This run uses the IHP SG13G2 PDK with a modified .lib file. The gates' delay, capacitance and power values were changed, so the results differ from those of the original IHP SG13G2. The other PDK files (.lef, .gds, wire RC) are unchanged.

File: src/rtl/dpsk_pkg.sv
// Shared types and sizing helpers for the DPSK symbol demodulator.
package dpsk_pkg;

  typedef enum logic [1:0] {
    IDLE = 2'd0,
    REF  = 2'd1,
    RUN  = 2'd2
  } demod_state_t;

  // Width needed to hold 0..n-1; never narrower than one bit.
  function automatic int cnt_w(input int n);
    return (n <= 2) ? 1 : $clog2(n);
  endfunction

endpackage

File: src/rtl/dpsk_phase_counter.sv
// Symbol phase counter: counts 0..SPS-1 while enabled, held at 0 while disabled
// so the first enabled cycle always sees phase 0.
module dpsk_phase_counter
  import dpsk_pkg::*;
#(
  parameter int SPS = 12
) (
  input  logic                  clk,
  input  logic                  rst,
  input  logic                  en,
  output logic [cnt_w(SPS)-1:0] phase
);

  localparam int PW = cnt_w(SPS);

  logic [PW-1:0] phase_q, phase_d;

  always_comb begin
    phase_d = '0;
    if (en) phase_d = (phase_q == PW'(SPS - 1)) ? '0 : phase_q + 1'b1;
  end

  always_ff @(posedge clk) begin
    if (rst) phase_q <= '0;
    else     phase_q <= phase_d;
  end

  assign phase = phase_q;

endmodule

File: src/rtl/dpsk_symbol_demod.sv
// DPSK demodulator: samples one point per symbol, decodes against the previous
// symbol, and packs decoded bits MSB-first into words behind a valid/ready port.
module dpsk_symbol_demod
  import dpsk_pkg::*;
#(
  parameter int SPS          = 12,
  parameter int SAMPLE_PHASE = 6,
  parameter int WORD_W       = 8,
  parameter int INVERT       = 0
) (
  input  logic              clk,
  input  logic              rst,
  input  logic              inbit,
  input  logic              result_out,
  input  logic              word_ready,
  output logic              bit_out,
  output logic              bit_valid,
  output logic [WORD_W-1:0] word_out,
  output logic              word_valid,
  output logic              overrun
);

  localparam int PW = cnt_w(SPS);
  localparam int BW = cnt_w(WORD_W);

  // word_out/word_valid: a word transfers on word_valid & word_ready; word_valid
  // holds until then, and a word completing while a stale one is still pending
  // and not being accepted is dropped and flagged on the sticky overrun.
  logic [PW-1:0] phase;

  dpsk_phase_counter #(.SPS(SPS)) u_phase (
    .clk   (clk),
    .rst   (rst),
    .en    (result_out),
    .phase (phase)
  );

  demod_state_t state_q, state_d;

  logic              sample, ref_take, bit_take, dec_bit, word_done;
  logic              prev_q, prev_d;
  logic [WORD_W-1:0] shift_q, shift_d, full_word;
  logic [BW-1:0]     bit_cnt_q, bit_cnt_d;
  logic              bit_out_q, bit_out_d, bit_valid_q, bit_valid_d;
  logic [WORD_W-1:0] word_q, word_d;
  logic              word_valid_q, word_valid_d, overrun_q, overrun_d;

  assign sample = result_out && (phase == PW'(SAMPLE_PHASE));

  always_ff @(posedge clk) begin
    if (rst) state_q <= IDLE;
    else     state_q <= state_d;
  end

  // IDLE with enable high behaves like REF so a phase-0 sample point is not lost.
  always_comb begin
    state_d = state_q;
    if (!result_out) begin
      state_d = IDLE;
    end else begin
      case (state_q)
        IDLE:    state_d = sample ? RUN : REF;
        REF:     state_d = sample ? RUN : REF;
        RUN:     state_d = RUN;
        default: state_d = IDLE;
      endcase
    end
  end

  always_comb begin
    ref_take = sample && (state_q != RUN);
    bit_take = sample && (state_q == RUN);
  end

  assign dec_bit   = prev_q ^ inbit ^ (INVERT != 0);
  assign word_done = bit_take && (bit_cnt_q == BW'(WORD_W - 1));
  assign full_word = {shift_q[WORD_W-2:0], dec_bit};

  always_comb begin
    prev_d       = prev_q;
    shift_d      = shift_q;
    bit_cnt_d    = bit_cnt_q;
    bit_valid_d  = bit_take;
    bit_out_d    = bit_take & dec_bit;
    word_d       = word_q;
    word_valid_d = word_valid_q;
    overrun_d    = overrun_q;

    if (!result_out) begin
      shift_d   = '0;
      bit_cnt_d = '0;
    end else if (ref_take) begin
      prev_d = inbit;
    end else if (bit_take) begin
      prev_d    = inbit;
      shift_d   = full_word;
      bit_cnt_d = word_done ? '0 : bit_cnt_q + 1'b1;
    end

    if (word_valid_q && word_ready) word_valid_d = 1'b0;
    if (word_done) begin
      if (!word_valid_q || word_ready) begin
        word_d       = full_word;
        word_valid_d = 1'b1;
      end else begin
        overrun_d = 1'b1;
      end
    end
  end

  always_ff @(posedge clk) begin
    if (rst) begin
      prev_q       <= 1'b0;
      shift_q      <= '0;
      bit_cnt_q    <= '0;
      bit_out_q    <= 1'b0;
      bit_valid_q  <= 1'b0;
      word_q       <= '0;
      word_valid_q <= 1'b0;
      overrun_q    <= 1'b0;
    end else begin
      prev_q       <= prev_d;
      shift_q      <= shift_d;
      bit_cnt_q    <= bit_cnt_d;
      bit_out_q    <= bit_out_d;
      bit_valid_q  <= bit_valid_d;
      word_q       <= word_d;
      word_valid_q <= word_valid_d;
      overrun_q    <= overrun_d;
    end
  end

  assign bit_out    = bit_out_q;
  assign bit_valid  = bit_valid_q;
  assign word_out   = word_q;
  assign word_valid = word_valid_q;
  assign overrun    = overrun_q;

endmodule

File: config.mk
export PLATFORM = ihp-sg13g2
export DESIGN_NAME = dpsk_symbol_demod
export DESIGN_NICKNAME = d
export VERILOG_FILES = /design/src/rtl/dpsk_pkg.sv /design/src/rtl/dpsk_phase_counter.sv /design/src/rtl/dpsk_symbol_demod.sv
export SDC_FILE = /design/constraint.sdc
export NUM_CORES = 1
export LEC_CHECK = 0
export ABC_CLOCK_PERIOD_IN_PS = 1400
export BUFFER_PORTS_ARGS = -buffer_cell sg13g2_buf_2
export CAP_MARGIN = 20
export CORE_ASPECT_RATIO = 1.4
export CORE_MARGIN = 25
export CORE_UTILIZATION = 35
export DETAILED_ROUTE_END_ITERATION = 10
export GPL_TIMING_DRIVEN = 0
export LIB_FILES = /design/modified/sg13g2_stdcell_typ_1p20V_25C.lib
export PLACE_DENSITY = 0.57
export SYNTH_ARGS = -nofsm -noshare
export SYNTH_HDL_FRONTEND = slang
export SYNTH_SLANG_ARGS = --single-unit
export TNS_END_PERCENT = 10
File: constraint.sdc
create_clock -name clk -period 1.4 [get_ports clk]
set_clock_uncertainty 0.05 [all_clocks]
set_input_delay 0.42 -clock clk [delete_from_list [all_inputs] [get_ports clk]]
set_output_delay 0.42 -clock clk [all_outputs]
set_load 0.05 [all_outputs]
File: ihp-sg13g2_excerpts/config.mk
# Excerpt of ihp-sg13g2/config.mk
# A value set with ?= is a default, which the design's own settings replace.
export DONT_USE_CELLS += \
sg13g2_lgcp_1 \
sg13g2_sighold \
sg13g2_slgcp_1 \
sg13g2_dfrbp_2
export CORE_MARGIN ?= 17.5
export PLACE_DENSITY ?= 0.65
export MIN_ROUTING_LAYER    ?= Metal2
export MAX_ROUTING_LAYER    ?= Metal5
File: ihp-sg13g2_excerpts/tech.lef
# Excerpt of ihp-sg13g2/lef/sg13g2_tech.lef
LAYER Metal1
  TYPE ROUTING ;
  DIRECTION HORIZONTAL ;
  PITCH 0.42 ;
  WIDTH 0.16 ;
END Metal1
LAYER Metal2
  TYPE ROUTING ;
  DIRECTION VERTICAL ;
  PITCH 0.48 ;
  WIDTH 0.20 ;
END Metal2
LAYER Metal3
  TYPE ROUTING ;
  DIRECTION HORIZONTAL ;
  PITCH 0.42 ;
  WIDTH 0.20 ;
END Metal3
LAYER Metal4
  TYPE ROUTING ;
  DIRECTION VERTICAL ;
  PITCH 0.48 ;
  WIDTH 0.20 ;
END Metal4
LAYER Metal5
  TYPE ROUTING ;
  DIRECTION HORIZONTAL ;
  PITCH 0.42 ;
  WIDTH 0.20 ;
END Metal5
# Excerpt of ihp-sg13g2/lef/sg13g2_stdcell.lef
SITE CoreSite
  CLASS CORE ;
  SIZE 0.48 BY 3.78 ;
END CoreSite
File: ihp-sg13g2_excerpts/setRC.tcl
# Excerpt of ihp-sg13g2/setRC.tcl
# Resistance in kohm and capacitance in pF, per um of wire. Final timing uses extracted values instead.
set_layer_rc -layer Metal2 -resistance 2.53519E-03 -capacitance 1.69121E-04
set_layer_rc -layer Metal3 -resistance 1.54329E-03 -capacitance 1.82832E-04
set_layer_rc -layer Metal4 -resistance 6.31424E-04 -capacitance 1.66454E-04
set_layer_rc -layer Metal5 -resistance 6.84051E-04 -capacitance 8.57431E-05
set_wire_rc -signal -resistance 2.07259E-03 -capacitance 1.73072E-04
set_wire_rc -clock -resistance 2.48603E-03 -capacitance 1.44812E-04
File: ihp-sg13g2_excerpts/modified/cells.lib
/* modified .lib (not the original values) */
/* Excerpt of the modified library that the flow read. It holds, for a selection of cell families,
   the type with the most instances after synthesis (run 1). It also covers part of the worst setup
   path after synthesis (run 1). Some of that path's arcs have their delay table, with only the
   index points near the path's slews and loads. The other tables are samples, cut to their first
   index points. Other cells, attributes and tables are omitted. */
/* /design/modified/sg13g2_stdcell_typ_1p20V_25C.lib (modified) */
library (sg13g2_stdcell_typ_1p20V_25C) {
  delay_model : table_lookup;
  capacitive_load_unit (1,pf);
  leakage_power_unit : "1pW";
  time_unit : "1ns";
  voltage_unit : "1V";
  input_threshold_pct_fall : 50;
  input_threshold_pct_rise : 50;
  nom_voltage : 1.2;
  output_threshold_pct_fall : 50;
  output_threshold_pct_rise : 50;
  slew_lower_threshold_pct_fall : 20;
  slew_lower_threshold_pct_rise : 20;
  slew_upper_threshold_pct_fall : 80;
  slew_upper_threshold_pct_rise : 80;
  power_lut_template (POWER_7x7ds1) {
    variable_1 : input_transition_time;
    variable_2 : total_output_net_capacitance;
  }
  lu_table_template (TIMING_DELAY_7x7ds1) {
    variable_1 : input_net_transition;
    variable_2 : total_output_net_capacitance;
  }
  power_lut_template (passive_POWER_7x1ds1) {
    variable_1 : input_transition_time;
  }
  cell (sg13g2_a21oi_1) {
    area : 9.072;
    cell_leakage_power : 80.1339;
    pin (Y) {
      direction : "output";
      function : "!((A1*A2)+B1)";
      timing () {
        related_pin : "A2";
        timing_sense : negative_unate;
        timing_type : combinational;
        cell_fall (TIMING_DELAY_7x7ds1) {
          index_1 ("0.174, 0.3294, 0.6408");
          index_2 ("0.001, 0.0234");
          values ( \
            "0.0813958, 0.185051", \
            "0.10483, 0.232519", \
            "0.136697, 0.306892" \
          );
        }
      }
      internal_power () {
        related_pin : "B1";
        rise_power (POWER_7x7ds1) {
          index_1 ("0.0186, 0.0966");
          index_2 ("0.001, 0.0234");
          values ( \
            "0.00383632, 0.00460174", \
            "0.00373463, 0.00417602" \
          );
        }
      }
    }
    pin (A1) {
      direction : "input";
      capacitance : 0.00328517;
    }
    pin (A2) {
      direction : "input";
      capacitance : 0.00332394;
    }
    pin (B1) {
      direction : "input";
      capacitance : 0.00313734;
    }
  }
  cell (sg13g2_and3_1) {
    area : 12.7008;
    cell_leakage_power : 61.598;
    pin (X) {
      direction : "output";
      function : "(A*B*C)";
      timing () {
        related_pin : "A";
        timing_sense : positive_unate;
        timing_type : combinational;
        cell_rise (TIMING_DELAY_7x7ds1) {
          index_1 ("0.0186, 0.0966");
          index_2 ("0.001, 0.0234");
          values ( \
            "0.0737183, 0.135717", \
            "0.099794, 0.162211" \
          );
        }
      }
    }
    pin (A) {
      direction : "input";
      capacitance : 0.00238358;
    }
    pin (B) {
      direction : "input";
      capacitance : 0.00236355;
    }
    pin (C) {
      direction : "input";
      capacitance : 0.00237113;
    }
  }
  cell (sg13g2_buf_1) {
    area : 7.2576;
    cell_leakage_power : 77.2219;
    pin (X) {
      direction : "output";
      function : "A";
    }
    pin (A) {
      direction : "input";
      capacitance : 0.00165227;
    }
  }
  cell (sg13g2_buf_4) {
    area : 14.5152;
    pin (X) {
      direction : "output";
      function : "A";
      timing () {
        related_pin : "A";
        timing_sense : positive_unate;
        timing_type : combinational;
        cell_fall (TIMING_DELAY_7x7ds1) {
          index_1 ("0.0186, 0.0966, 0.174");
          index_2 ("0.001, 0.0936, 0.156");
          values ( \
            "0.0849247, 0.172239, 0.2204", \
            "0.135789, 0.224475, 0.27285", \
            "0.169354, 0.260877, 0.309208" \
          );
        }
      }
    }
    pin (A) {
      direction : "input";
      capacitance : 0.00270257;
    }
  }
  cell (sg13g2_dfrbpq_1) {
    area : 48.9888;
    cell_leakage_power : 199.101;
    pin (Q) {
      direction : "output";
      function : "IQ";
      timing () {
        related_pin : "CLK";
        timing_sense : non_unate;
        timing_type : rising_edge;
        cell_rise (TIMING_DELAY_7x7ds1) {
          index_1 ("0.0186, 0.0966, 0.174");
          index_2 ("0.001, 0.0234");
          values ( \
            "0.175069, 0.248143", \
            "0.217149, 0.290866", \
            "0.245898, 0.31948" \
          );
        }
      }
    }
    pin (CLK) {
      direction : "input";
      capacitance : 0.0025758;
      internal_power () {
        rise_power (passive_POWER_7x1ds1) {
          index_1 ("0.0186, 0.0966, 0.174");
          values ( \
            "0.0128143, 0.0123662, 0.0123968" \
          );
        }
      }
    }
    pin (D) {
      direction : "input";
      capacitance : 0.00132025;
    }
    pin (RESET_B) {
      direction : "input";
      capacitance : 0.00473059;
    }
    ff (IQ,IQN) {
      clear : "RESET_B'";
      clocked_on : "CLK";
      next_state : "D";
    }
  }
  cell (sg13g2_inv_1) {
    area : 5.4432;
    cell_leakage_power : 27.0914;
    pin (Y) {
      direction : "output";
      function : "!(A)";
      timing () {
        related_pin : "A";
        timing_sense : negative_unate;
        timing_type : combinational;
        cell_rise (TIMING_DELAY_7x7ds1) {
          index_1 ("0.0186, 0.0966");
          index_2 ("0.001, 0.0234, 0.039");
          values ( \
            "0.0255002, 0.105272, 0.15889", \
            "0.0493934, 0.15795, 0.213704" \
          );
        }
      }
    }
    pin (A) {
      direction : "input";
      capacitance : 0.00240866;
    }
  }
  cell (sg13g2_nand2_1) {
    area : 7.2576;
    cell_leakage_power : 38.1854;
    pin (Y) {
      direction : "output";
      function : "!(A*B)";
      internal_power () {
        related_pin : "B";
        rise_power (POWER_7x7ds1) {
          index_1 ("0.0186, 0.0966, 0.174");
          index_2 ("0.001, 0.0234, 0.039");
          values ( \
            "0.00320331, 0.00344559, 0.00340506", \
            "0.00295279, 0.00322205, 0.00323058", \
            "0.00314384, 0.00312078, 0.00318172" \
          );
        }
      }
    }
    pin (A) {
      direction : "input";
      capacitance : 0.0026262;
    }
    pin (B) {
      direction : "input";
      capacitance : 0.00271009;
    }
  }
  cell (sg13g2_nand3b_1) {
    area : 12.7008;
    pin (Y) {
      direction : "output";
      function : "!(!A_N*B*C)";
      timing () {
        related_pin : "C";
        timing_sense : negative_unate;
        timing_type : combinational;
        cell_fall (TIMING_DELAY_7x7ds1) {
          index_1 ("0.0186, 0.0966, 0.174");
          index_2 ("0.001, 0.0234, 0.039");
          values ( \
            "0.0704746, 0.229684, 0.338745", \
            "0.0997094, 0.265533, 0.375179", \
            "0.119258, 0.296043, 0.407117" \
          );
        }
      }
    }
    pin (A_N) {
      direction : "input";
      capacitance : 0.00202253;
    }
    pin (B) {
      direction : "input";
      capacitance : 0.00270551;
    }
    pin (C) {
      direction : "input";
      capacitance : 0.00272075;
    }
  }
  cell (sg13g2_nor2_1) {
    area : 7.2576;
    cell_leakage_power : 51.4126;
    pin (Y) {
      direction : "output";
      function : "!(A+B)";
    }
    pin (A) {
      direction : "input";
      capacitance : 0.00316231;
    }
    pin (B) {
      direction : "input";
      capacitance : 0.00303582;
    }
  }
  cell (sg13g2_nor3_2) {
    area : 16.3296;
    pin (Y) {
      direction : "output";
      function : "!(A+B+C)";
      timing () {
        related_pin : "B";
        timing_sense : negative_unate;
        timing_type : combinational;
        cell_rise (TIMING_DELAY_7x7ds1) {
          index_1 ("0.0186, 0.0966");
          index_2 ("0.001, 0.0468");
          values ( \
            "0.0841068, 0.350214", \
            "0.116017, 0.388034" \
          );
        }
      }
    }
    pin (A) {
      direction : "input";
      capacitance : 0.00599008;
    }
    pin (B) {
      direction : "input";
      capacitance : 0.00598187;
    }
    pin (C) {
      direction : "input";
      capacitance : 0.00579472;
    }
  }
  cell (sg13g2_nor4_2) {
    area : 21.7728;
    pin (Y) {
      direction : "output";
      function : "!(A+B+C+D)";
      timing () {
        related_pin : "A";
        timing_sense : negative_unate;
        timing_type : combinational;
        cell_rise (TIMING_DELAY_7x7ds1) {
          index_1 ("0.0186, 0.0966");
          index_2 ("0.001, 0.0468");
          values ( \
            "0.144565, 0.501948", \
            "0.177658, 0.535756" \
          );
        }
      }
    }
    pin (A) {
      direction : "input";
      capacitance : 0.00598924;
    }
    pin (B) {
      direction : "input";
      capacitance : 0.00594585;
    }
    pin (C) {
      direction : "input";
      capacitance : 0.00589894;
    }
    pin (D) {
      direction : "input";
      capacitance : 0.00575533;
    }
  }
  cell (sg13g2_o21ai_1) {
    area : 9.072;
    cell_leakage_power : 87.3816;
    pin (Y) {
      direction : "output";
      function : "!((A1+A2)*B1)";
      timing () {
        related_pin : "A1";
        timing_sense : negative_unate;
        timing_type : combinational;
        cell_rise (TIMING_DELAY_7x7ds1) {
          index_1 ("0.0186, 0.0966, 0.174");
          index_2 ("0.001, 0.0234, 0.039");
          values ( \
            "0.0802098, 0.268352, 0.397181", \
            "0.114418, 0.307238, 0.436406", \
            "0.136661, 0.340518, 0.470159" \
          );
        }
      }
    }
    pin (A1) {
      direction : "input";
      capacitance : 0.00293325;
    }
    pin (A2) {
      direction : "input";
      capacitance : 0.00290632;
    }
    pin (B1) {
      direction : "input";
      capacitance : 0.00279238;
    }
  }
  cell (sg13g2_or3_1) {
    area : 12.7008;
    cell_leakage_power : 51.2077;
    pin (X) {
      direction : "output";
      function : "(A+B+C)";
      timing () {
        related_pin : "A";
        timing_sense : positive_unate;
        timing_type : combinational;
        cell_rise (TIMING_DELAY_7x7ds1) {
          index_1 ("0.0186, 0.0966, 0.174");
          index_2 ("0.001, 0.0234, 0.039");
          values ( \
            "0.0490629, 0.10047, 0.133689", \
            "0.0801359, 0.131843, 0.165032", \
            "0.101262, 0.153798, 0.186958" \
          );
        }
      }
    }
    pin (A) {
      direction : "input";
      capacitance : 0.00191973;
    }
    pin (B) {
      direction : "input";
      capacitance : 0.00187045;
    }
    pin (C) {
      direction : "input";
      capacitance : 0.00177828;
    }
  }
  cell (sg13g2_tiehi) {
    area : 7.2576;
    cell_leakage_power : 27.2911;
    pin (L_HI) {
      direction : "output";
      function : "1";
    }
  }
  cell (sg13g2_xnor2_1) {
    area : 14.5152;
    cell_leakage_power : 93.4882;
    pin (Y) {
      direction : "output";
      function : "!(A^B)";
      timing () {
        related_pin : "A";
        timing_sense : non_unate;
        timing_type : combinational;
        cell_rise (TIMING_DELAY_7x7ds1) {
          index_1 ("0.0186, 0.0966, 0.174");
          index_2 ("0.001, 0.0234");
          values ( \
            "0.0505884, 0.173366", \
            "0.0762022, 0.203282", \
            "0.0921139, 0.229121" \
          );
        }
      }
    }
    pin (A) {
      direction : "input";
      capacitance : 0.00573423;
    }
    pin (B) {
      direction : "input";
      capacitance : 0.00519008;
    }
  }
}
(results with the modified .lib)
* Word level (Yosys, flattened, before mapping) *
Cells that the tools add are included.

word-level totals
  bits of input ports = 5
  RAM bits = 0
  memories kept = 0
  output and inout bits = 12
  logic and storage cells = 47
  flip-flop bits (word level) = 29
  ROM bits = 0
  bits in latches = 0

cells by class
  shifts and indexed selects = 0
  equality and inequality tests = 6
  bitwise gates (word level) = 5
  muxes and demuxes = 8
  $lt $le $gt $ge = 0
  add/subtract/negate cells = 2
  reductions and logical operators = 16
  div/mod/pow operators = 0
  $mul = 0

operator list
  cell                   count
  $reduce_and A2 Y1      4
  $logic_and A1 B1 Y1    5
  $mux W1                5
  $add A4 B1 Y4 const B  1
  $eq A4 B3 Y1 const B   1
  $eq A4 B4 Y1 const B   1
  $pmux W2 S2            1
  $reduce_or A2 Y1       2
  $add A3 B1 Y3 const B  1
  $eq A3 B3 Y1 const B   1
  $mux W3                1
  $not A1 Y1             3
  $reduce_or A3 Y1       1
  $eq A2 B1 Y1 const B   1
  $eq A2 B2 Y1 const B   1
  $logic_not A2 Y1       1
  $mux W2                1
  $ne A2 B2 Y1 const B   1
  $reduce_bool A2 Y1     1
  $and A1 B1 Y1          1
  $logic_not A1 Y1       1
  $logic_or A1 B1 Y1     1
  $xor A1 B1 Y1          1

* Logic depth before layout (Yosys ltp) *
Gate-level depths: netlist (run 1).

  depth in word-level cells = 5
  gate-level depth with buffers = 6
  depth with buffers taken out = 4

* By module *
From an unflattened synthesis (run 1), not the netlist that was laid out.

unflattened totals
  cells, all modules = 129
  area total of the unflattened synthesis = 2385.9 µm²

modules (own cells, without submodules)
  module              area an instance (µm²)  times used  cells each  sequential area each (µm²)
  dpsk_symbol_demod   2064.8                  1           112         1224.7
  dpsk_phase_counter  321.1                   1           17          196.0

* Worst setup path before layout (run 1) *
OpenSTA, ideal clock, no wires.

  path type = input-to-reg
  start = input port result_out
  end = register word_q[0] (netlist: word_out[0])
  data arrival time = 1263 ps
  setup time = 147 ps
  required time = 1203 ps
  slack = -60 ps
  stages = 5
  path buffers = 1
  cells stage by stage = nand3b_1 -> buf_4 -> nor4_2 -> a21oi_1 -> nor3_2

between the ends
  word-level cells in the longest chain between the ends = 4

RTL lines
  element                      line                      RTL
  start: declaration           dpsk_symbol_demod.sv:14   input logic result_out,
  $logic_and A1 B1 Y1          dpsk_symbol_demod.sv:48   assign sample = result_out && (phase == PW'(SAMPLE_PHASE));
  $logic_and A1 B1 Y1          dpsk_symbol_demod.sv:72   bit_take = sample && (state_q == RUN);
  $logic_and A1 B1 Y1          dpsk_symbol_demod.sv:76   assign word_done = bit_take && (bit_cnt_q == BW'(WORD_W - 1));
  $reduce_and A2 Y1 (no line)  n/a
  end signal: assignment       dpsk_symbol_demod.sv:127  word_q <= word_d;
  end: declaration             dpsk_symbol_demod.sv:45   logic [WORD_W-1:0] word_q, word_d;

No other way between the ends.
A chain may end at the register's enable or synchronous reset.

* Worst setup path in the final report (run 1) *
  start = register u_phase.phase_q[0] (netlist: u_phase.phase[0])
  end = register word_q[0] (netlist: word_out[0])

between the ends
  word-level cells in the longest chain between the ends = 5

RTL lines
  element                      line                      RTL
  start: declaration           dpsk_phase_counter.sv:16  logic [PW-1:0] phase_q, phase_d;
  start signal: assignment     dpsk_phase_counter.sv:25  else phase_q <= phase_d;
  $eq A4 B3 Y1                 dpsk_symbol_demod.sv:48
  $logic_and A1 B1 Y1          dpsk_symbol_demod.sv:48
  $logic_and A1 B1 Y1          dpsk_symbol_demod.sv:72
  $logic_and A1 B1 Y1          dpsk_symbol_demod.sv:76
  $reduce_and A2 Y1 (no line)  n/a

No other way between the ends.

* Cells and area after synthesis (run 1), for the excerpt's cell types *
instances and area
  cell type                     count  total area (µm²)
  dfrbpq_1                      29     1420.7
  a21oi_1                       21     190.5
  nand2_1                       17     123.4
  o21ai_1                       9      81.6
  nor2_1                        8      58.1
  buf_1                         5      36.3
  xnor2_1                       4      58.1
  nor3_2                        2      32.7
  nand3b_1                      2      25.4
  or3_1                         2      25.4
  nor4_2                        1      21.8
  buf_4                         1      14.5
  and3_1                        1      12.7
  tiehi                         1      7.3
  inv_1                         1      5.4
  types not in the excerpt (9)  22     206.8
  total                         126    2320.6

* Cell delays on the worst setup path before layout (run 1) *
OpenSTA, ideal clock, no wires.

launch
  path type = input-to-reg
  arrival at the input port = 0.4200 ns

arc by arc
  cell type  arc    edge in and out  slew at the input (ns)  output load (pF)  arc delay (ns)  output arrival (ns)
  nand3b_1   C->Y   rise->fall       0.0000                  0.0026            0.0747          0.4947
  buf_4      A->X   fall->fall       0.0630                  0.0251            0.1368          0.6315
  nor4_2     A->Y   fall->rise       0.0479                  0.0289            0.3750          1.0065
  a21oi_1    A2->Y  rise->fall       0.3929                  0.0060            0.1417          1.1482
  nor3_2     B->Y   fall->rise       0.0897                  0.0013            0.1150          1.2632

end of the path
  data arrival time = 1.2632 ns
  required time = 1.2028 ns
  slack = -0.0604 ns

(results with the modified .lib)
==> results of run 1 <==
[metrics by stage]
step                      setup TNS (ns)  instances  power (mW)  area (µm²)  utilization
final                                  0        191        1.90        2960        0.459
after global routing             -0.0243        191        1.96        2960        0.459
after CTS                         -0.104        188        1.91        2890        0.449
after detailed placement           -4.62        176        1.35        2710        0.421
after global placement             -3.85        170        1.35        2670        0.414
after floorplan                        0        154        1.34        2520            -
[sequential cells by signal (all words and copies together), names as in the netlist, 2 cells and up]
register and count:
u_phase.phase 4, bit_cnt_q 3, shift_q 7, word_out 8, state_q 2
[cell families (layout without fill, tap and decap cells)]
logic type / Yosys count / after routing / share of synthesized area
flip-flops: 29 / 29 / 0.612
AO/OA/AOI/OAI: 30 / 30 / 0.117
AND/OR/NAND/NOR: 54 / 54 / 0.214
XOR/XNOR: 4 / 4 / 0.0250
other: 1 / 29 / 0.00313
buffers and inverters: 8 / 45 / 0.0281
[cells in the mapped netlist]
cell type / n
dfrbpq_1: 29
buf_4: 1
tiehi: 1
a21oi_1: 21
xnor2_1: 4
o21ai_1: 9
or2_1: 1
nand2b_1: 5
nand2_1: 17
nor3_1: 3
and2_1: 1
nor2_1: 8
nand3_1: 8
and3_1: 1
nor2b_1: 1
or4_1: 1
or3_1: 2
nor4_1: 1
inv_1: 1
buf_2: 1
nor4_2: 1
nor3_2: 2
buf_1: 5
nand3b_1: 2
[layer usage]
metal	GRT usage	routed length, µm	part of all wire
Metal3	0.0479	1450	0.38
Metal4	0	14	0.0037
Metal5	0	0	0
Metal2	0.0940	2310	0.61
[repair_timing]
| item | CTS | global route |
|---|---|---|
| resized for setup | 2 | 8 |
| pin swaps | 0 | 7 |
| setup endpoints to repair | 9 | 12 |
| setup buffers | 0 | 3 |
[final cells by class]
cell class                      instances  area, µm²  area share
Clock buffer                           12        174      0.0589
Sequential cell                        29       1420       0.482
Inverter                                1       5.44     0.00184
Tie cell                               29        210      0.0712
Buffer                                  7       68.9      0.0233
Timing Repair Buffer                   25        245      0.0829
Multi-Input combinational cell         88        827       0.280
[how the worst max path moves through the flow]
stage	from	to	depth (start not counted)
6_report	u_phase.phase[0]	word_out[0]	6
3_3_place_gp	result_out	word_out[0]	6
3_5_place_dp	result_out	word_out[7]	7
5_1_grt	u_phase.phase[0]	word_out[0]	6
2_1_floorplan	result_out	word_out[0]	5
4_1_cts	u_phase.phase[0]	word_out[5]	6
[report_power, final]
| part | internal, mW | switching (mW) |
|---|---|---|
| Clock | 0.381 | 0.182 |
| Combinational | 0.0133 | 0.0213 |
| Sequential | 1.30 | 0.00161 |
| Total | 1.69 | 0.205 |
[worst max-delay path, cell delays in order (launching register included)]
cell and delay, ns:
dfrbpq_2 0.23, nand3b_1 0.14, buf_8 0.15, nor4_2 0.23
buf_1 0.19, a21oi_1 0.08, nor3_2 0.11
==> run_results.csv, run 1 <==
group,metric,value,unit
run_status,status,"finished, final reports clean",
critical_path,crit_fanout,7,
critical_path,r2r-end,"word_out[0]",
critical_path,r2r_slack,0.07,ns
cells_and_area,final_cell_mix,"29 x tiehi, 27 x dfrbpq_1, 21 x a21oi_1",
power_and_ir_drop,power_leakage,108,nW
sta,tightest_slew,0.400,ns
route,drtIter0Drc,46,
clocking,clkSinkCount,29,
cells_and_area,syn_to_final_growth,27.4,%
clocking,cts_tree,"done",
synth,synthDominantAreaCellType,"dfrbpq_1",
sta,final.min_clock_period,1.33,ns
clocking,clk_pin_slew,0.05,ns
route,first_pass_iters,4,
sta,fmax,0.752,GHz
cells_and_area,final_nets,195,
critical_path,cp.arrival,1.43,ns
sta,setup-violations-final,0,
sta,slew_headroom,0.841,
synth,postSynthCellCount,126,
global_route,grt_overflow,0,
synth,netlist.area_leader.share,0.612,
sta,whs,0.264,ns
clocking,clk_path_buf_depth,2,
cells_and_area,drive_gt1_frac,0.199,
synth,syn_area,2320,µm²
placement,numPortBuffers,16,
floorplan,coreArea,6440,µm²
sta,fin_crit_sh,0.950,
route,drc,0,
flow_run,maxCapViolations,0,
power_and_ir_drop,vdd_drop_max,2.13,mV
route,ant_nets,0,
clocking,hold_buffers,0,
route,wl_per_cell,19.8,µm
synth,syn_avg_cell_area,18.4,µm²
global_route,track_usage,0.0342,
power_and_ir_drop,power_density,642,nW/µm²
cells_and_area,layout_commonest_cell,"tiehi",
floorplan,die_area,17400,µm²
route,via_per_inst,5.03,
cells_and_area,antenna_cells,0,
critical_path,rr_startpoint,"u_phase.phase[0]",
floorplan,die_height,146,µm
sta,drv_fanout,0,
hold_path,worstHoldPathCells,2,
synth,yosys_warnings,1,
hold_path,min_from,"overrun",
floorplan,nWellTaps,0,
global_route,grt_antenna_before_repair,0,
critical_path,crit_required,1.50,ns
hold_path,holdPathEnd,"overrun",
floorplan,die_w,119,µm
global_route,grt_pass1_wl,6190,µm
critical_path,crit_path_start_kind,"flip-flop",
cells_and_area,nFillCells,413,
synth,ys_ff_latch,29,
critical_path,critical_path_class,"reg -> reg",
clocking,worstSkewPairLatency,0.30,ns
sta,hold_violations,0,
clocking,cts_root_buf,"buf_4",
synth,synthTopCellsByArea,"dfrbpq_1 61%, a21oi_1 8.2%, nand2_1 5.3%, o21ai_1 3.5%, nand3_1 3.1%",
route,num_vias,961,
sta,slew_violations,0,
synth,synth_cell_types,24,
synth,yosysSeqAreaShare,0.612,
sta,worst_slack,0.0701,ns
floorplan,rows,25,
sta,rsz0062_at_grt,"yes",
placement,dpl_worst_slack,-0.309,ns
hold_path,min_path_type,"reg -> reg",
critical_path,cp-end-kind,"flip-flop",
clocking,cts_max_level,3,
floorplan,initial_core_util,0.360,
floorplan,io_pins,17,
placement,dpl.hpwl,3000,µm
critical_path,r2r_cells,6,
clocking,numCtsBuffers,9,
global_route,grt_max_degree,9,
route,wl,3780,µm
global_route,grt_pass1_vias,1022,
placement,place_congestion,0.497,
Power figures use the tool's default switching activity.
==> inputs of run 2 (changes only) <==
--- a/config.mk
+++ b/config.mk
@@ -5,7 +5,7 @@
 export SDC_FILE = /design/constraint.sdc
 export NUM_CORES = 1
 export LEC_CHECK = 0
-export ABC_CLOCK_PERIOD_IN_PS = 1400
+export ABC_CLOCK_PERIOD_IN_PS = 1700
 export BUFFER_PORTS_ARGS = -buffer_cell sg13g2_buf_2
 export CAP_MARGIN = 20
 export CORE_ASPECT_RATIO = 1.4
@@ -14,7 +14,7 @@
 export DETAILED_ROUTE_END_ITERATION = 10
 export GPL_TIMING_DRIVEN = 0
 export LIB_FILES = /design/modified/sg13g2_stdcell_typ_1p20V_25C.lib
-export PLACE_DENSITY = 0.57
+export PLACE_DENSITY = 0.55
 export SYNTH_ARGS = -nofsm -noshare
 export SYNTH_HDL_FRONTEND = slang
 export SYNTH_SLANG_ARGS = --single-unit
==> constraint.sdc (replaced) <==
create_clock -name clk -period 1.7 [get_ports clk]
set_clock_uncertainty 0.05 [all_clocks]
set_input_delay 0.51 -clock clk [delete_from_list [all_inputs] [get_ports clk]]
set_output_delay 0.51 -clock clk [all_outputs]
set_load 0.05 [all_outputs]
(results with the modified .lib)
==> run 2 against run 1 <==
  * Non-clock buffer count shrank 3
  * Sequential cell count is the same
  * First-iteration DRC count grew 6.5%
  * Clock-buffer cell count is the same
  * Global-route usage shrank 0.11 points
  * Sequential power shrank 18%
  * Via count grew 0.42%
  * Final cell count shrank 1.6%
  * Register-to-register slack gained 0.12 ns
  * Die area is the same
  * Cell area shrank 2.3%
  * Largest cell class unchanged
==> run_results.csv, run 2 (synthesis results as in run 1) <==
group,metric,value,unit
run_status,status,"finished, final reports clean",
critical_path,cp.arrival,1.64,ns
power_and_ir_drop,vdd_drop_max,4.50,mV
route,via_per_inst,5.13,
clocking,hold_buffers,0,
critical_path,cpLargestDelayFamily,"buffers and inverters",
sta,final.min_clock_period,1.55,ns
sta,fmax,0.647,GHz
floorplan,coreArea,6440,µm²
cells_and_area,syn_to_final_growth,24.4,%
route,num_vias,965,
cells_and_area,final_area,2890,µm²
placement,numPortBuffers,16,
sta,whs,0.277,ns
cells_and_area,drive_gt1_frac,0.176,
sta,slew_violations,0,
sta,setup-violations-final,0,
cells_and_area,post-route-util,0.448,
hold_path,min_path_type,"reg -> reg",
clocking,cts_max_level,3,
critical_path,rr_startpoint,"u_phase.phase[0]",
global_route,grt_pass1_wl,6160,µm
sta,fin_crit_sh,0.909,
sta,hold_violations,0,
critical_path,r2r-end,"word_out[6]",
clocking,cts_resized,0,
flow_run,maxCapViolations,0,
critical_path,crit_required,1.79,ns
placement,dpl.hpwl,2950,µm
clocking,worstSkewPairLatency,0.29,ns
route,drc,0,
floorplan,die_area,17400,µm²
global_route,grt_overflow,0,
hold_path,holdPathEnd,"overrun",
critical_path,cp_num_buf_inv,3,
floorplan,rows,25,
placement,dpl_cell_area,2710,µm²
route,first_pass_iters,4,
sta,slew_headroom,0.846,
critical_path,max_stage_delay,0.30,ns
clocking,postCtsSetupRepairBufs,0,
power_and_ir_drop,power_leakage,109,nW
floorplan,initial_core_util,0.360,
sta,rsz0062_at_grt,"no",
placement,place_congestion,0.483,
critical_path,crit_fanout,8,
clocking,cts_root_buf,"buf_4",
cells_and_area,nFillCells,417,
global_route,grt_pass1_vias,1045,
route,dr_wl_metal3,1520,µm
power_and_ir_drop,power,1.56,mW
floorplan,die_w,119,µm
critical_path,critical_path_class,"in -> reg",
route,metal2_length,2180,µm
floorplan,die_height,146,µm
critical_path,crit_path_start_kind,"input pin",
route,ant_nets,0,
clocking,clk_pin_slew,0.05,ns
global_route,grt_max_degree,9,
hold_path,min_from,"overrun",
cells_and_area,final_nets,192,
floorplan,nWellTaps,0,
sta,fin_setup_tns,0,ns
route,drtIter0Drc,49,
clocking,cts_tree,"done",
critical_path,critPathSlowestCell,"buf_1",
cells_and_area,largest_reg_flops,8,
critical_path,cp_cell_sequence,"buf_2, nand3b_1, buf_4, nor4_2, buf_1, nand3_1, a21oi_1",
cells_and_area,final_cell_mix,"29 x dfrbpq_1, 29 x tiehi, 21 x a21oi_1",
global_route,grt_antenna_before_repair,0,
clocking,numCtsBuffers,9,
clocking,clkSinkCount,29,
route,metal4_length,55,µm
floorplan,io_pins,17,
critical_path,r2r_cells,6,
critical_path,cp-end-kind,"flip-flop",
power_and_ir_drop,power_density,540,nW/µm²
clocking,clk_path_buf_depth,2,
hold_path,worstHoldPathCells,2,
global_route,track_usage,0.0331,
critical_path,r2r_slack,0.19,ns
sta,drv_fanout,0,
sta,tightest_slew,0.386,ns
cells_and_area,antenna_cells,0,
route,wl_per_cell,20.0,µm
route,wl,3760,µm
[run 2: report_power, final]
part           total (mW)  internal [mW]  switching [mW]
registers            1.07           1.07         0.00139
logic              0.0274         0.0102          0.0172
clock network       0.462          0.314           0.148
[run 2: worst max-delay path by stage]
stage,startpoint,to,slack [ns],cells after the start
after floorplan,result_out,word_out[0],0.15,5
after global placement,result_out,word_out[0],-0.16,6
after detailed placement,result_out,word_out[1],-0.13,7
after CTS,result_out,word_out[1],0.16,7
after global routing,u_phase.phase[0],word_out[6],0.04,6
final,result_out,word_out[6],0.15,7
[run 2: worst register-to-register path: stages (launching register included)]
cell	delay, ns
dfrbpq_1	0.23
nand3b_1	0.13
buf_4	0.15
nor4_2	0.28
buf_1	0.30
nand3_1	0.15
a21oi_1	0.08
[run 2: per-stage QoR]
stage | cells | worst slack (ns)
final | 188 | 0.154
after CTS | 188 | 0.163
after global routing | 188 | 0.0357
after floorplan | 154 | 0.150
after global placement | 170 | -0.162
after detailed placement | 176 | -0.133
[run 2: layout make-up]
class                   instances  area [µm²]  area share
clock buffers                  12         174      0.0603
repair buffers                 22         189      0.0654
multi-input cells              88         827       0.287
plain buffers                   7        59.9      0.0207
flip-flops and latches         29        1420       0.492
tie cells                      29         210      0.0729
inverters                       1        5.44     0.00189
[run 2: per-layer routing]
layer	track usage	vias to the layer above	part of all wire
Metal4	0	0	0.015
Metal2	0.0879	409	0.58
Metal3	0.0489	10	0.41
Metal1	-	546	-
Metal5	0	-	0
==> inputs of run 3 (changes only) <==
--- a/config.mk
+++ b/config.mk
@@ -6,7 +6,7 @@
 export NUM_CORES = 1
 export LEC_CHECK = 0
 export ABC_CLOCK_PERIOD_IN_PS = 1700
-export BUFFER_PORTS_ARGS = -buffer_cell sg13g2_buf_2
+export BUFFER_PORTS_ARGS = -buffer_cell sg13g2_buf_1
 export CAP_MARGIN = 20
 export CORE_ASPECT_RATIO = 1.4
 export CORE_MARGIN = 25
(results with the modified .lib)
==> run 3 against run 2 <==
  * Non-clock buffer count unchanged
  * First-iteration DRC count grew 12%
  * Combinational power fell by 5%
  * Fmax rose by 1.3%
  * Highest routed layer is now Metal3
  * Cell area shrank 1.0%
  * Critical path depth is the same
  * Sequential power about the same
==> run_results.csv, run 3 (synthesis results as in run 1) <==
group,metric,value,unit
run_status,status,"finished, final reports clean",
floorplan,nWellTaps,0,
floorplan,die_w,119,µm
hold_path,holdPathEnd,"overrun",
floorplan,coreArea,6440,µm²
critical_path,crit_path_start,"result_out",
placement,dpl.hpwl,2960,µm
critical_path,crit_required,1.80,ns
sta,slew_headroom,0.834,
cells_and_area,final_cell_mix,"29 x dfrbpq_1, 29 x tiehi, 27 x buf_1",
critical_path,crit_path_start_kind,"input pin",
route,wl_per_cell,19.9,µm
critical_path,rr_startpoint,"u_phase.phase[0]",
global_route,grt_pass1_wl,6130,µm
hold_path,min_from,"overrun",
sta,tightest_slew,0.416,ns
cells_and_area,final_nets,192,
route,metal2_length,2270,µm
sta,fmax,0.655,GHz
global_route,track_usage,0.0335,
critical_path,r2r-end,"word_out[7]",
clocking,cts_root_buf,"buf_4",
power_and_ir_drop,power_leakage,109,nW
global_route,grt_pass1_vias,1006,
clocking,worstSkewPairLatency,0.29,ns
flow_run,maxCapViolations,0,
critical_path,cp.arrival,1.63,ns
clocking,hold_buffers,0,
critical_path,critical_path_class,"in -> reg",
sta,whs,0.273,ns
power_and_ir_drop,power,1.56,mW
critical_path,cp-end-kind,"flip-flop",
cells_and_area,syn_to_final_growth,23.1,%
clocking,postCtsSetupRepairBufs,0,
cells_and_area,seqCellArea,1420,µm²
floorplan,initial_core_util,0.360,
route,num_vias,949,
sta,rsz0062_at_grt,"no",
clocking,cts_tree,"done",
floorplan,die_height,146,µm
sta,final.min_clock_period,1.53,ns
clocking,clk_path_buf_depth,2,
sta,drv_fanout,0,
clocking,clk_pin_slew,0.05,ns
sta,hold_violations,0,
placement,place_congestion,0.487,
clocking,cts_resized,0,
floorplan,io_pins,17,
floorplan,die_area,17400,µm²
cells_and_area,antenna_cells,0,
placement,numPortBuffers,16,
power_and_ir_drop,power_density,546,nW/µm²
hold_path,min_path_type,"reg -> reg",
sta,fin_setup_tns,0,ns
route,metal4_length,0,µm
route,wl,3750,µm
global_route,grt_max_degree,9,
floorplan,rows,25,
sta,setup-violations-final,0,
cells_and_area,drive_gt1_frac,0.0904,
route,dr_wl_metal3,1470,µm
sta,slew_violations,0,
route,first_pass_iters,4,
hold_path,worstHoldPathCells,2,
critical_path,crit_fanout,8,
clocking,clkSinkCount,29,
clocking,numCtsBuffers,9,
global_route,grt_overflow,0,
route,ant_nets,0,
route,via_per_inst,5.05,
route,drtIter0Drc,55,
cells_and_area,multi_input_area,827,µm²
critical_path,r2r_cells,6,
cells_and_area,post-route-util,0.444,
critical_path,r2r_slack,0.22,ns
power_and_ir_drop,vdd_drop_max,3.74,mV
route,drc,0,
cells_and_area,nFillCells,412,
global_route,grt_antenna_before_repair,0,
sta,fin_crit_sh,0.898,
cells_and_area,largest_reg_flops,8,
clocking,cts_max_level,3,
## run 3: cell types whose count changed in the layout (fill, tap and decap cells not counted)
cell / previous run / this run
buf_1: 11 / 27
buf_2: 17 / 1
## run 3: where the power goes
| group | internal, mW | switching (mW) |
|---|---|---|
| clock | 0.314 | 0.149 |
| combinational | 0.00898 | 0.0169 |
| sequential | 1.07 | 0.00141 |
| total | 1.39 | 0.167 |
## run 3: layer usage
metal | track usage | share of wire | vias up
Metal3 | 0.0487 | 0.39 | 0
Metal1 | - | - | 552
Metal4 | 0 | 0 | 0
Metal2 | 0.0897 | 0.61 | 397
Metal5 | 0 | 0 | -
## run 3: worst max-delay path by stage
stage | cells after the start | end
2_1_floorplan | 5 | word_out[0]
3_3_place_gp | 6 | word_out[0]
3_5_place_dp | 7 | word_out[7]
4_1_cts | 7 | word_out[7]
5_1_grt | 7 | word_out[7]
6_report | 7 | word_out[7]
## run 3: per-stage QoR
step                      std cells  setup WS [ns]  area [µm²]
after floorplan                 154          0.150        2520
after global placement          170         -0.175        2640
after detailed placement        176         -0.152        2680
after CTS                       188          0.155        2860
after global routing            188         0.0790        2860
final                           188          0.173        2860
## run 3: area by class of cell
type / instances / share of cell area
clock buffer: 12 / 0.0610
inverter: 1 / 0.00190
buffer: 7 / 0.0210
multi-input combinational: 88 / 0.290
sequential: 29 / 0.497
timing repair buffer: 22 / 0.0559
tie: 29 / 0.0737
## run 3: worst max-delay path: stages
cell and delay (ns):
buf_1 0.08, nand3b_1 0.10, buf_4 0.15, nor4_2 0.26
buf_1 0.29, nand3_1 0.14, a21oi_1 0.09
